--- src/rtl/sd_adc_decimator.sv ---
// sd_adc_decimator: first-order sigma-delta bitstream decoder.
// Counts zeros over windows of 2^WIDTH enabled samples.
module sd_adc_decimator #(
    parameter int WIDTH       = 8,
    parameter int SYNC_STAGES = 2
) (
    input  logic             clk,
    input  logic             rst_n,
    input  logic             ena,
    input  logic             clr,
    input  logic             bit_in,
    output logic [WIDTH-1:0] data,
    output logic             valid,
    output logic             sat
);

    localparam logic [WIDTH-1:0] SCNT_LAST = {WIDTH{1'b1}};

    logic             s_bit;
    logic             zbit;
    logic [WIDTH-1:0] scnt;
    logic [WIDTH:0]   zacc;
    logic [WIDTH:0]   z;
    logic             win_end;

    generate
        if (SYNC_STAGES == 0) begin : g_nosync
            assign s_bit = bit_in;
        end else if (SYNC_STAGES == 1) begin : g_sync1
            logic sync_q;
            // single capture flop, shifts every clk regardless of ena
            always_ff @(posedge clk) begin
                if (!rst_n) sync_q <= 1'b0;
                else        sync_q <= bit_in;
            end
            assign s_bit = sync_q;
        end else begin : g_syncn
            logic [SYNC_STAGES-1:0] sync_q;
            // shift chain, shifts every clk regardless of ena
            always_ff @(posedge clk) begin
                if (!rst_n) sync_q <= '0;
                else        sync_q <= {sync_q[SYNC_STAGES-2:0], bit_in};
            end
            assign s_bit = sync_q[SYNC_STAGES-1];
        end
    endgenerate

    assign zbit    = ~s_bit;
    assign z       = zacc + {{WIDTH{1'b0}}, zbit};
    assign win_end = ena && (scnt == SCNT_LAST);

    // window counter, zero accumulator and result register
    always_ff @(posedge clk) begin
        if (!rst_n) begin
            scnt  <= '0;
            zacc  <= '0;
            data  <= '0;
            valid <= 1'b0;
            sat   <= 1'b0;
        end else if (clr) begin
            scnt  <= '0;
            zacc  <= '0;
            valid <= 1'b0;
        end else if (win_end) begin
            data  <= z[WIDTH] ? SCNT_LAST : z[WIDTH-1:0];
            sat   <= z[WIDTH];
            valid <= 1'b1;
            scnt  <= '0;
            zacc  <= '0;
        end else begin
            valid <= 1'b0;
            if (ena) begin
                scnt <= scnt + 1'b1;
                zacc <= z;
            end
        end
    end

endmodule

--- config.mk ---
export PLATFORM = asap7
export DESIGN_NAME = sd_adc_decimator
export DESIGN_NICKNAME = d
export VERILOG_FILES = /design/src/rtl/sd_adc_decimator.sv
export SDC_FILE = /design/constraint.sdc
export NUM_CORES = 1
export LEC_CHECK = 0
export BUFFER_PORTS_ARGS = -buffer_cell BUFx2_ASAP7_75t_R
export CORE_AREA = 1 1 5.8 10.6
export CORNER = TC
export CTS_CLUSTER_DIAMETER = 40
export DETAILED_ROUTE_END_ITERATION = 8
export DIE_AREA = 0 0 6.8 11.6
export GPL_TIMING_DRIVEN = 0
export PLACE_DENSITY_LB_ADDON = 0.25
export SLEW_MARGIN = 20
export SYNTH_ARGS = -nofsm -noshare
export SYNTH_HDL_FRONTEND = slang
export SYNTH_SLANG_ARGS = --single-unit
--- constraint.sdc ---
# times in ps, capacitances in fF
create_clock -name clk -period 668 [get_ports clk]
set_input_delay 0 -clock clk [delete_from_list [all_inputs] [get_ports clk]]
set_output_delay 0 -clock clk [all_outputs]
set_load 2 [all_outputs]
# Word-level counts from Yosys, hierarchy flattened

Cells that the tools add are included.

$add $sub $neg: 2
$mul: 0
Divide/modulo/power cells: 0
$lt $le $gt $ge: 0
Equality and inequality tests: 1
Shifts and indexed selects: 0
Mux-type cells: 2
Bitwise logic cells: 3
Reduce and logical (&&, ||, !) cells: 4

Operators by type and width:

| operator              | number |
|---|---|
| $add A9 B1 Y9         | 1 |
| $add A8 B1 Y8 const B | 1 |
| $eq A8 B8 Y1 const B  | 1 |
| $mux W8               | 1 |
| $not A1 Y1            | 3 |
| $reduce_or A3 Y1      | 1 |
| $reduce_and A2 Y1     | 1 |
| $reduce_or A2 Y1      | 1 |
| $logic_and A1 B1 Y1   | 1 |
| $mux W1               | 1 |

Bits in registers: 29
Bits in latches: 0
Bits in writable memories: 0
Bits in read-only memories: 0
Input bits: 5
Memories kept: 0

# Longest topological paths before layout

Gate-level depths: netlist of run 1.

Word-level depth: 3
Depth in mapped cells: 6
Mapped depth without buffers: 5

# Least setup slack after synthesis of run 1

Ideal clock, no wire load.

Path kind: register to register
Start point: register scnt[2]
End point: register data[0]
Setup time: 20.1 ps
Arrival time: 266.4 ps
Data required time: 647.9 ps
Path slack: 381.5 ps
Cell stages (with the launch flop): 7
Path buffers: 1
Period minus slack after synthesis: 286.5 ps
Cell sequence: DFFHQNx1 > OR3x1 > OR4x1 > OR5x1 > BUFx6f > NAND2x1 > OA211x2

Word-level cells in the longest chain between the ends: 3

RTL lines:

| item                        | RTL line | RTL |
|---|---|---|
| start, declared             | 21       | `logic [WIDTH-1:0] scnt;` |
| start signal, assigned      | 73       | `scnt <= scnt + 1'b1;` |
| $eq A8 B8 Y1                | 50       | `assign win_end = ena && (scnt == SCNT_LAST);` |
| $logic_and A1 B1 Y1         | 50       |  |
| $reduce_and A2 Y1 (no line) | -        |  |
| end signal, assigned        | 65       | `data <= z[WIDTH] ? SCNT_LAST : z[WIDTH-1:0];` |
| end, declared               | 12       | `output logic [WIDTH-1:0] data,` |

No other way between the ends.
A chain may end at the register's enable or synchronous reset.

# Worst setup path in the final report of run 1

Start point: register scnt[2]
End point: register data[1]

Same word-level chain as after synthesis.

==> impl_metrics.toml, run 1 <==
[routing]
first_pass_iters = 2
wire_per_inst_um = 1.19
via_count = 1236
drc = 0
vias_per_cell = 5.04
drtIter0Drc = 6
wl_um = 292
ant_nets = 0

[floorplanning]
die_area_um2 = 78.9
core_um2 = 44.9
initial_core_util_pct = 43.3
ios = 15
dieHeight_um = 11.6
die_w_um = 6.80
rows = 35

[logic_synthesis]
syn_avg_cell_area_um2 = 0.133
synth_top_area_share_pct = 43.5
synth-seq-cells = 29
ys_top_cells_by_count = "29 x DFFHQNx1, 19 x INVx1, 13 x NAND2x1, 10 x AND2x2, 10 x OA211x2"
synth.distinct_cells = 21
synthArstFlopShare_pct = 0
yosys.area.top_type = "DFFHQNx1"
syn_area_um2 = 19.4
syn_nets = 151
ys.flop_type = "DFFHQNx1"
netlist_instances = 146
synth_area_leaders = "DFFHQNx1 44%, XNOR2x2 6.6%, OA211x2 6.0%, NAND2x1 5.9%, AND2x2 4.5%"
yosysWarnings = 1
ys_seq_area_share_pct = 43.5
synth_most_common_cell = "DFFHQNx1"

[placed_design]
io_buffers = 14
dpl.cell_count = 230
place_area_um2 = 22.5
gp_congestion = 0.522
dp_hpwl_um = 226

[timing]
maxSlewViolCount = 0
grt_setup_unrepaired = "false"
hold_viol = 0
hold_slack_ps = 4.76
skew_ps = 5.02
slew_headroom_pct = 83.2
setup_viol = 0
clock.fmax_mhz = 3300
finalCritPeriodShare_pct = 45.4
worst_pin_slew_ps = 53.7
layout_min_cycle_time_ps = 303
tns_ps = 0

[clocking]
clkLatencyLatePin_ps = 50
cts_buffers = 5
clockBufferDepth = 2
cts-root-buf = "BUFx2"
numClockSinks = 29
path_clk_slew_ps = 30
cts_tree = "built"
post-cts-setup-buffers = 0
htreeDepth = 2

[power_and_ir_drop]
power.internal_mw = 0.0734
p_leak_nw = 22.1
power_density_mw_per_mm2 = 3950
clkPwrFrac_pct = 39.3
power.switching_mw = 0.0207
pwr-share-comb_pct = 5.3
p_sw_share_pct = 22.0
peakVddDrop_mv = 1.66
seqPwrFrac_pct = 55.4

[worst_setup_path]
crit_fanout = 10
startpoint_type = "flop"
critical_path_class = "reg2reg"
endpoint_kind = "flop"
rr_startpoint = "scnt[2]"
r2r_end = "data[1]"
r2r_cells = 6
startpoint = "scnt[2]"
required_ps = 706
worstPathArrival_ps = 341
r2r_slack_ps = 365

[global_route]
grt_overflow = 0
grt_use_total_pct = 5.32
grt_pass1_vias = 1275
grt_first_pass_wirelength_um = 535
grt_max_degree = 11

[final_layout]
drive_above_1_share_pct = 42.9
instances_no_fill = 245
antenna_cells = 0
final_nets = 179
design_area_um2 = 23.8
syn_to_final_growth_pct = 22.5
nFillCells = 252

[hold_path]
hold-path-cell-count = 4
holdCritPathClass = "in2reg"
worstHoldStart = "clr"
min_to = "scnt[5]"

[flow_run]
cap_violations = 0

[outcome]
outcome = "finished, final reports clean"
[area by class of cell]
type                    count  area (um2)  area share (%)
well taps                  70        2.04            8.57
flip-flops and latches     29        8.46            35.5
plain buffers               6       0.510            2.14
multi-input cells          92        9.64            40.5
clock buffers               8       0.802            3.37
repair buffers             21        1.53            6.43
inverters                  19       0.831            3.49
[routing by layer]
metal / track usage, % / routed length (um) / vias up
M3: 11.9 / 164 / 35
M1: - / - / 540
M7: 0 / 0 / -
M2: 9.34 / 99 / 651
M5: 1.95 / 9 / 0
M4: 2.46 / 20 / 10
M6: 0 / 0 / 0
[power groups by stage]
stage	clock network [mW]	logic [mW]	registers, mW
5_1_grt	0.0394	0.00529	0.0521
3_3_place_gp	0	0.00428	0.0543
6_report	0.0370	0.00496	0.0521
2_1_floorplan	0	0.00337	0.0543
4_1_cts	0.0376	0.00502	0.0521
3_5_place_dp	0	0.00433	0.0543
[cell families (layout without fill, tap and decap cells)]
| group | after synthesis | count (layout) | share of synthesized area (%) |
|---|---|---|---|
| AO/OA/AOI/OAI | 23 | 23 | 13.1 |
| XOR/XNOR | 12 | 12 | 9.90 |
| buffers and inverters | 25 | 54 | 6.90 |
| flip-flops | 29 | 29 | 43.5 |
| AND/OR/NAND/NOR | 57 | 57 | 26.6 |
[worst max-delay path by stage]
stage | endpoint | slack [ps] | cells past startpoint
5_1_grt | data[7] | 357 | 6
3_3_place_gp | data[4] | 369 | 6
6_report | data[1] | 365 | 6
4_1_cts | data[1] | 365 | 6
2_1_floorplan | data[0] | 382 | 6
3_5_place_dp | data[5] | 366 | 6
[stage by stage]
step / total power [mW] / utilization [%] / setup slack [ps]
after floorplan: 0.0576 / - / 382
after global placement: 0.0586 / 50.1 / 369
after detailed placement: 0.0587 / 50.1 / 366
after CTS: 0.0948 / 53.0 / 365
after global routing: 0.0968 / 53.0 / 357
final: 0.0940 / 53.0 / 365
[cells in the final DEF, fill, tap and decap left out]
| master | n |
|---|---|
| AND2x2 | 10 |
| AND3x1 | 8 |
| AND4x1 | 2 |
| AO21x1 | 3 |
| AO21x2 | 1 |
| AO32x1 | 1 |
| BUFx10 | 1 |
| BUFx2 | 31 |
| BUFx4f | 2 |
| BUFx6f | 1 |
| DFFHQNx1 | 29 |
| INVx1 | 19 |
| NAND2x1 | 13 |
| NOR2x1 | 4 |
| OA211x2 | 10 |
| OA21x2 | 2 |
| OAI21x1 | 6 |
| OR2x2 | 5 |
| OR3x1 | 7 |
| OR4x1 | 6 |
| OR5x1 | 2 |
| XNOR2x2 | 8 |
| XOR2x2 | 4 |
[what timing repair did]
item                                    in CTS  in global routing
endpoints found under the setup margin       0                  0
hold buffers                                 7                  0
gates resized for setup                      0                  0
endpoints found under the hold margin       11                  0
[worst max-delay path, cell delays in order (launching register included)]
cell and delay, ps:
DFFHQNx1 70, OR3x1 35, OR4x1 50, OR5x1 64, BUFx6f 31, NAND2x1 12
OA211x2 27
[sequential cells by signal, indices dropped and copies added (netlist names)]
register / cells
g_syncn.sync_q: 2
sat: 1
data: 8
zacc: 9
valid: 1
scnt: 8
Note: power is estimated with default switching activity, not from simulation.
==> inputs of run 2 (changes only) <==
- clock period: 668 -> 243 ps (I/O delays scaled with it)
==> run 2 against run 1 <==
Compared with the run above: the flow now finishes with violations (setup timing); hold slack barely moved; register-to-register slack got worse by 390 ps; clock power grew 110%; final cell count rose by 6.1%; sequential power rose to 2.7 times the previous value; wire length rose by 8.6%; critical endpoint unchanged; largest cell class unchanged.
==> impl_metrics.toml, run 2 (synthesized netlist as in run 1, its figures left out) <==
[flow_run]
cap_violations = 0

[timing]
clock.fmax_mhz = 3660
setup_viol = 12
grt_setup_unrepaired = "true"
slew_headroom_pct = 84.3
finalCritPeriodShare_pct = 112
worst_slack_ps = -30.3
worst_pin_slew_ps = 50.4
hold_viol = 0
maxSlewViolCount = 0
layout_min_cycle_time_ps = 273
skew_ps = 3.73
tns_ps = -276

[hold_path]
holdCritPathClass = "in2reg"

[worst_setup_path]
endpoint = "data[1]"
required_ps = 281
worstPathArrival_ps = 311
r2r_end = "data[1]"
endpoint_kind = "flop"
r2r_slack_ps = -30
critical_path_class = "reg2reg"
startpoint_type = "flop"
r2r_cells = 6
rr_startpoint = "scnt[2]"
crit_fanout = 5
startpoint = "scnt[2]"

[placed_design]
gp_congestion = 0.492
io_buffers = 14
dpl.cell_count = 230
dp_hpwl_um = 227

[floorplanning]
core_um2 = 44.9
initial_core_util_pct = 43.3
dieHeight_um = 11.6
ios = 15
die_area_um2 = 78.9
rows = 35
die_w_um = 6.80

[clocking]
cts_tree = "built"
clockBufferDepth = 2
cts_buffers = 5
clkLatencyLatePin_ps = 49
numClockSinks = 29
path_clk_slew_ps = 26
htreeDepth = 2
cts-root-buf = "BUFx2"

[outcome]
outcome = "complete, but fails checks"
violations = "setup timing"

[global_route]
grt_max_degree = 11
grt_first_pass_wirelength_um = 532
grt_use_total_pct = 5.40
grt_overflow = 0
grt_pass1_vias = 1298

[routing]
via_count = 1298
wire_per_inst_um = 1.22
wl_um = 317
first_pass_iters = 2
vias_per_cell = 4.99
drc = 0
drtIter0Drc = 30
ant_nets = 0

[power_and_ir_drop]
fin_total_pwr_mw = 0.236
p_leak_nw = 25.3
peakVddDrop_mv = 3.93
power_density_mw_per_mm2 = 9400

[final_layout]
instances_no_fill = 260
final_cell_mix = "31 x BUFx2, 29 x DFFHQNx1, 19 x INVx1"
syn_to_final_growth_pct = 29.1
regMostFlops = "zacc"
antenna_cells = 0
nFillCells = 254
postLayoutCoreUtil_pct = 55.9
drive_above_1_share_pct = 47.9
top_regs = "zacc: 9 flops, data: 8 flops, scnt: 8 flops"
final_nets = 195
largest_reg_flops = 9
mostFrequentLayoutCell = "BUFx2"
## run 2: cell count changes in the layout (fill, tap and decap cells not counted)
cell     before  now
NAND2x2       0    1
NAND2x1      13   12
BUFx4f        2    1
BUFx3         0   16
BUFx6f        1    2
BUFx10        1    0
## run 2: how the worst min path moves through the flow
stage            from                end  cells after the start
2_1_floorplan  bit_in  g_syncn.sync_q[0]                      1
3_3_place_gp   bit_in  g_syncn.sync_q[0]                      2
3_5_place_dp   bit_in  g_syncn.sync_q[0]                      2
4_1_cts           clr            scnt[5]                      4
5_1_grt           clr            scnt[5]                      4
6_report          clr            scnt[5]                      4
## run 2: through the flow
stage	hold slack [ps]	worst slack (ps)	cell area, um2
2_1_floorplan	6.05	-37.9	19.5
3_3_place_gp	22.9	-51.6	22.6
3_5_place_dp	23.2	-52.7	22.6
4_1_cts	2.64	-30.4	24.9
5_1_grt	4.27	-34.9	25.1
6_report	4.79	-30.3	25.1
## run 2: worst max-delay path, cell delays in order, from the launching register on
cell and delay [ps]:
DFFHQNx1 59, OR3x1 32, OR4x1 38, OR5x1 62, BUFx3 32, NAND2x1 11
OA211x2 27
## run 2: layer usage
metal  vias to the layer above  wire length [um]  share of wire, %  GRT usage [%]
M1                         571                 -                 -              -
M2                         691               105                33           9.14
M3                          26               183                58           12.3
M4                          10                19               6.0           2.18
M5                           0                 8               2.5           2.31
M6                           0                 0                 0              0
M7                           -                 0                 0              0
## run 2: timing repair
action | in CTS | in global routing
pin swaps | 6 | 4
endpoints found under the setup margin | 16 | 13
gates resized for setup | 0 | 2
setup buffers | 15 | 1
cloned | 0 | 1
hold endpoints to repair | 11 | 0
hold buffers | 7 | 0
## run 2: power by group
| part | switching (mW) | total (mW) | internal, mW |
|---|---|---|---|
| combinational | 0.00720 | 0.0151 | 0.00785 |
| sequential | 0.00119 | 0.143 | 0.142 |
| clock | 0.0455 | 0.0779 | 0.0324 |
## run 2: area by class of cell
type,instances,area (um2),share of cell area (%)
multi-input combinational,92,9.70,38.6
sequential,29,8.46,33.7
timing repair buffer,37,2.93,11.7
tap,70,2.04,8.13
inverter,19,0.831,3.31
buffer,6,0.583,2.32
clock buffer,7,0.554,2.21
==> inputs of run 3 (changes only) <==
- PLACE_DENSITY: not set -> 0.75
- PLACE_DENSITY_LB_ADDON: 0.25 -> not set
==> run 3 against run 2 <==
Compared with the run above: clock skew increased by 0.44 ps; register-to-register slack improved by 2 ps; clock power decreased by 1%; sequential share of layout area decreased by 0.78 points; via count increased by 3.7%; core utilization increased by 1.3 points; clock-buffer cell count unchanged; die area unchanged; the run still ends with setup timing unresolved; wire length increased by 6.3%; combinational power increased by 7%.
==> impl_metrics.toml, run 3 (synthesized netlist as in run 1, its figures left out) <==
[outcome]
outcome = "complete, but fails checks"
violations = "setup timing"

[power_and_ir_drop]
pwr-share-comb_pct = 6.9
p_sw_share_pct = 22.6
power.internal_mw = 0.183
peakVddDrop_mv = 4.64
power.switching_mw = 0.0533
seqPwrFrac_pct = 60.5
power_density_mw_per_mm2 = 9190
clkPwrFrac_pct = 32.6
p_leak_nw = 26.7
fin_total_pwr_mw = 0.236

[routing]
wire_per_inst_um = 1.27
ant_nets = 0
top_layer = "M5"
drtIter0Drc = 18
first_pass_iters = 2
wl_m4_um = 21
drc = 0
wl_um = 337
vias_per_cell = 5.06
m2_length_um = 97
wl_m3_um = 206
via_count = 1346

[clocking]
clkLatencyLatePin_ps = 49
cts_buffers = 5
path_clk_slew_ps = 26
cts-root-buf = "BUFx2"
clockBufferDepth = 2
numClockSinks = 29
cts_tree = "built"
htreeDepth = 2

[worst_setup_path]
r2r_cells = 6
critical_path.cell_chain = "OR3x1 > OR4x1 > OR5x1 > BUFx3 > NAND2x1 > OA211x2"
worstPathArrival_ps = 308
required_ps = 280
startpoint = "scnt[2]"
endpoint_kind = "flop"
rr_startpoint = "scnt[2]"
startpoint_type = "flop"
r2r_end = "data[7]"
crit_fanout = 5
slowest_delay_ps = 62
critical_path_class = "reg2reg"
cp_slowest_cell = "OR5x1"
r2r_slack_ps = -28

[hold_path]
min_to = "scnt[5]"
holdCritPathClass = "in2reg"
worstHoldStart = "clr"
hold-path-cell-count = 4

[timing]
slew_headroom_pct = 83.5
clock.fmax_mhz = 3690
finalCritPeriodShare_pct = 112
maxSlewViolCount = 0
worst_pin_slew_ps = 52.8
hold_viol = 0
setup_viol = 12
layout_min_cycle_time_ps = 271
worst_slack_ps = -28.1
skew_ps = 4.17
grt_setup_unrepaired = "true"

[flow_run]
cap_violations = 0

[final_layout]
regArea_um2 = 8.46
syn_to_final_growth_pct = 32.2
top_regs = "zacc: 9 flops, data: 8 flops, scnt: 8 flops"
nFillCells = 230
postLayoutCoreUtil_pct = 57.2
final_cell_mix = "30 x BUFx2, 29 x DFFHQNx1, 22 x BUFx3"
mostFrequentLayoutCell = "BUFx2"
drive_above_1_share_pct = 49.5
largest_reg_flops = 9
regMostFlops = "zacc"
final_nets = 201
antenna_cells = 0
multiInputGateArea_um2 = 9.70

[placed_design]
dp_hpwl_um = 250
gp_congestion = 0.498
io_buffers = 14

[global_route]
grt_use_total_pct = 5.68
grt_overflow = 0
grt_max_degree = 11
grt_pass1_vias = 1409
grt_first_pass_wirelength_um = 552

[floorplanning]
core_um2 = 44.9
ios = 15
rows = 35
die_area_um2 = 78.9
initial_core_util_pct = 43.3
die_w_um = 6.80
dieHeight_um = 11.6
[run 3: cell count changes in the layout (fill, tap and decap cells not counted), sizes merged]
cell  before  now
BUF       50   56
[run 3: final cells by class]
| class | instances | area share [%] |
|---|---|---|
| clock buffers | 7 | 2.16 |
| inverters | 19 | 3.23 |
| plain buffers | 6 | 2.33 |
| multi-input cells | 92 | 37.7 |
| well taps | 70 | 7.95 |
| repair buffers | 43 | 13.7 |
| flip-flops and latches | 29 | 32.9 |
[run 3: worst max-delay path, delay by kind of cell (launching register included)]
family	cells	cell delay [ps]
buf+inv	1	32
flops	1	57
compound gates	1	28
simple gates	4	143
[run 3: how the worst max path moves through the flow]
stage / endpoint / depth (start not counted)
floorplan: data[0] / 6
finish: data[7] / 6
detailed placement: data[4] / 6
global placement: data[3] / 6
global route: data[1] / 6
CTS: data[4] / 6
[run 3: repair_timing]
item / in CTS / in global routing
endpoints found under the hold margin: 10 / 0
gates cloned: 0 / 1
endpoints found under the setup margin: 14 / 19
setup buffers: 16 / 5
pin swaps: 8 / 9
hold buffers: 7 / 0
resized for setup: 2 / 3
[run 3: per-stage QoR]
step / hold slack [ps] / cell area [um2] / TNS, ps / std cells / worst slack (ps)
after floorplan: 6.05 / 19.5 / -347 / 146 / -37.9
after global placement: 23.5 / 22.6 / -483 / 230 / -50.9
final: 6.38 / 25.7 / -284 / 266 / -28.1
after detailed placement: 23.0 / 22.6 / -507 / 230 / -52.6
after CTS: 4.23 / 25.1 / -314 / 260 / -30.7
after global routing: 3.91 / 25.7 / -354 / 266 / -33.8
[run 3: power groups by stage]
stage / clock (mW) / sequential, mW / combinational, mW
6_report: 0.0771 / 0.143 / 0.0162
3_5_place_dp: 0 / 0.149 / 0.0119
2_1_floorplan: 0 / 0.149 / 0.00924
5_1_grt: 0.0836 / 0.143 / 0.0170
4_1_cts: 0.0783 / 0.143 / 0.0160
3_3_place_gp: 0 / 0.149 / 0.0118
[run 3: metal layers]
metal / up-vias / global-route usage (%)
M2: 707 / 8.10
M1: 583 / -
M4: 14 / 2.24
M5: 0 / 2.47
M6: 0 / 0
M7: - / 0
M3: 42 / 14.1
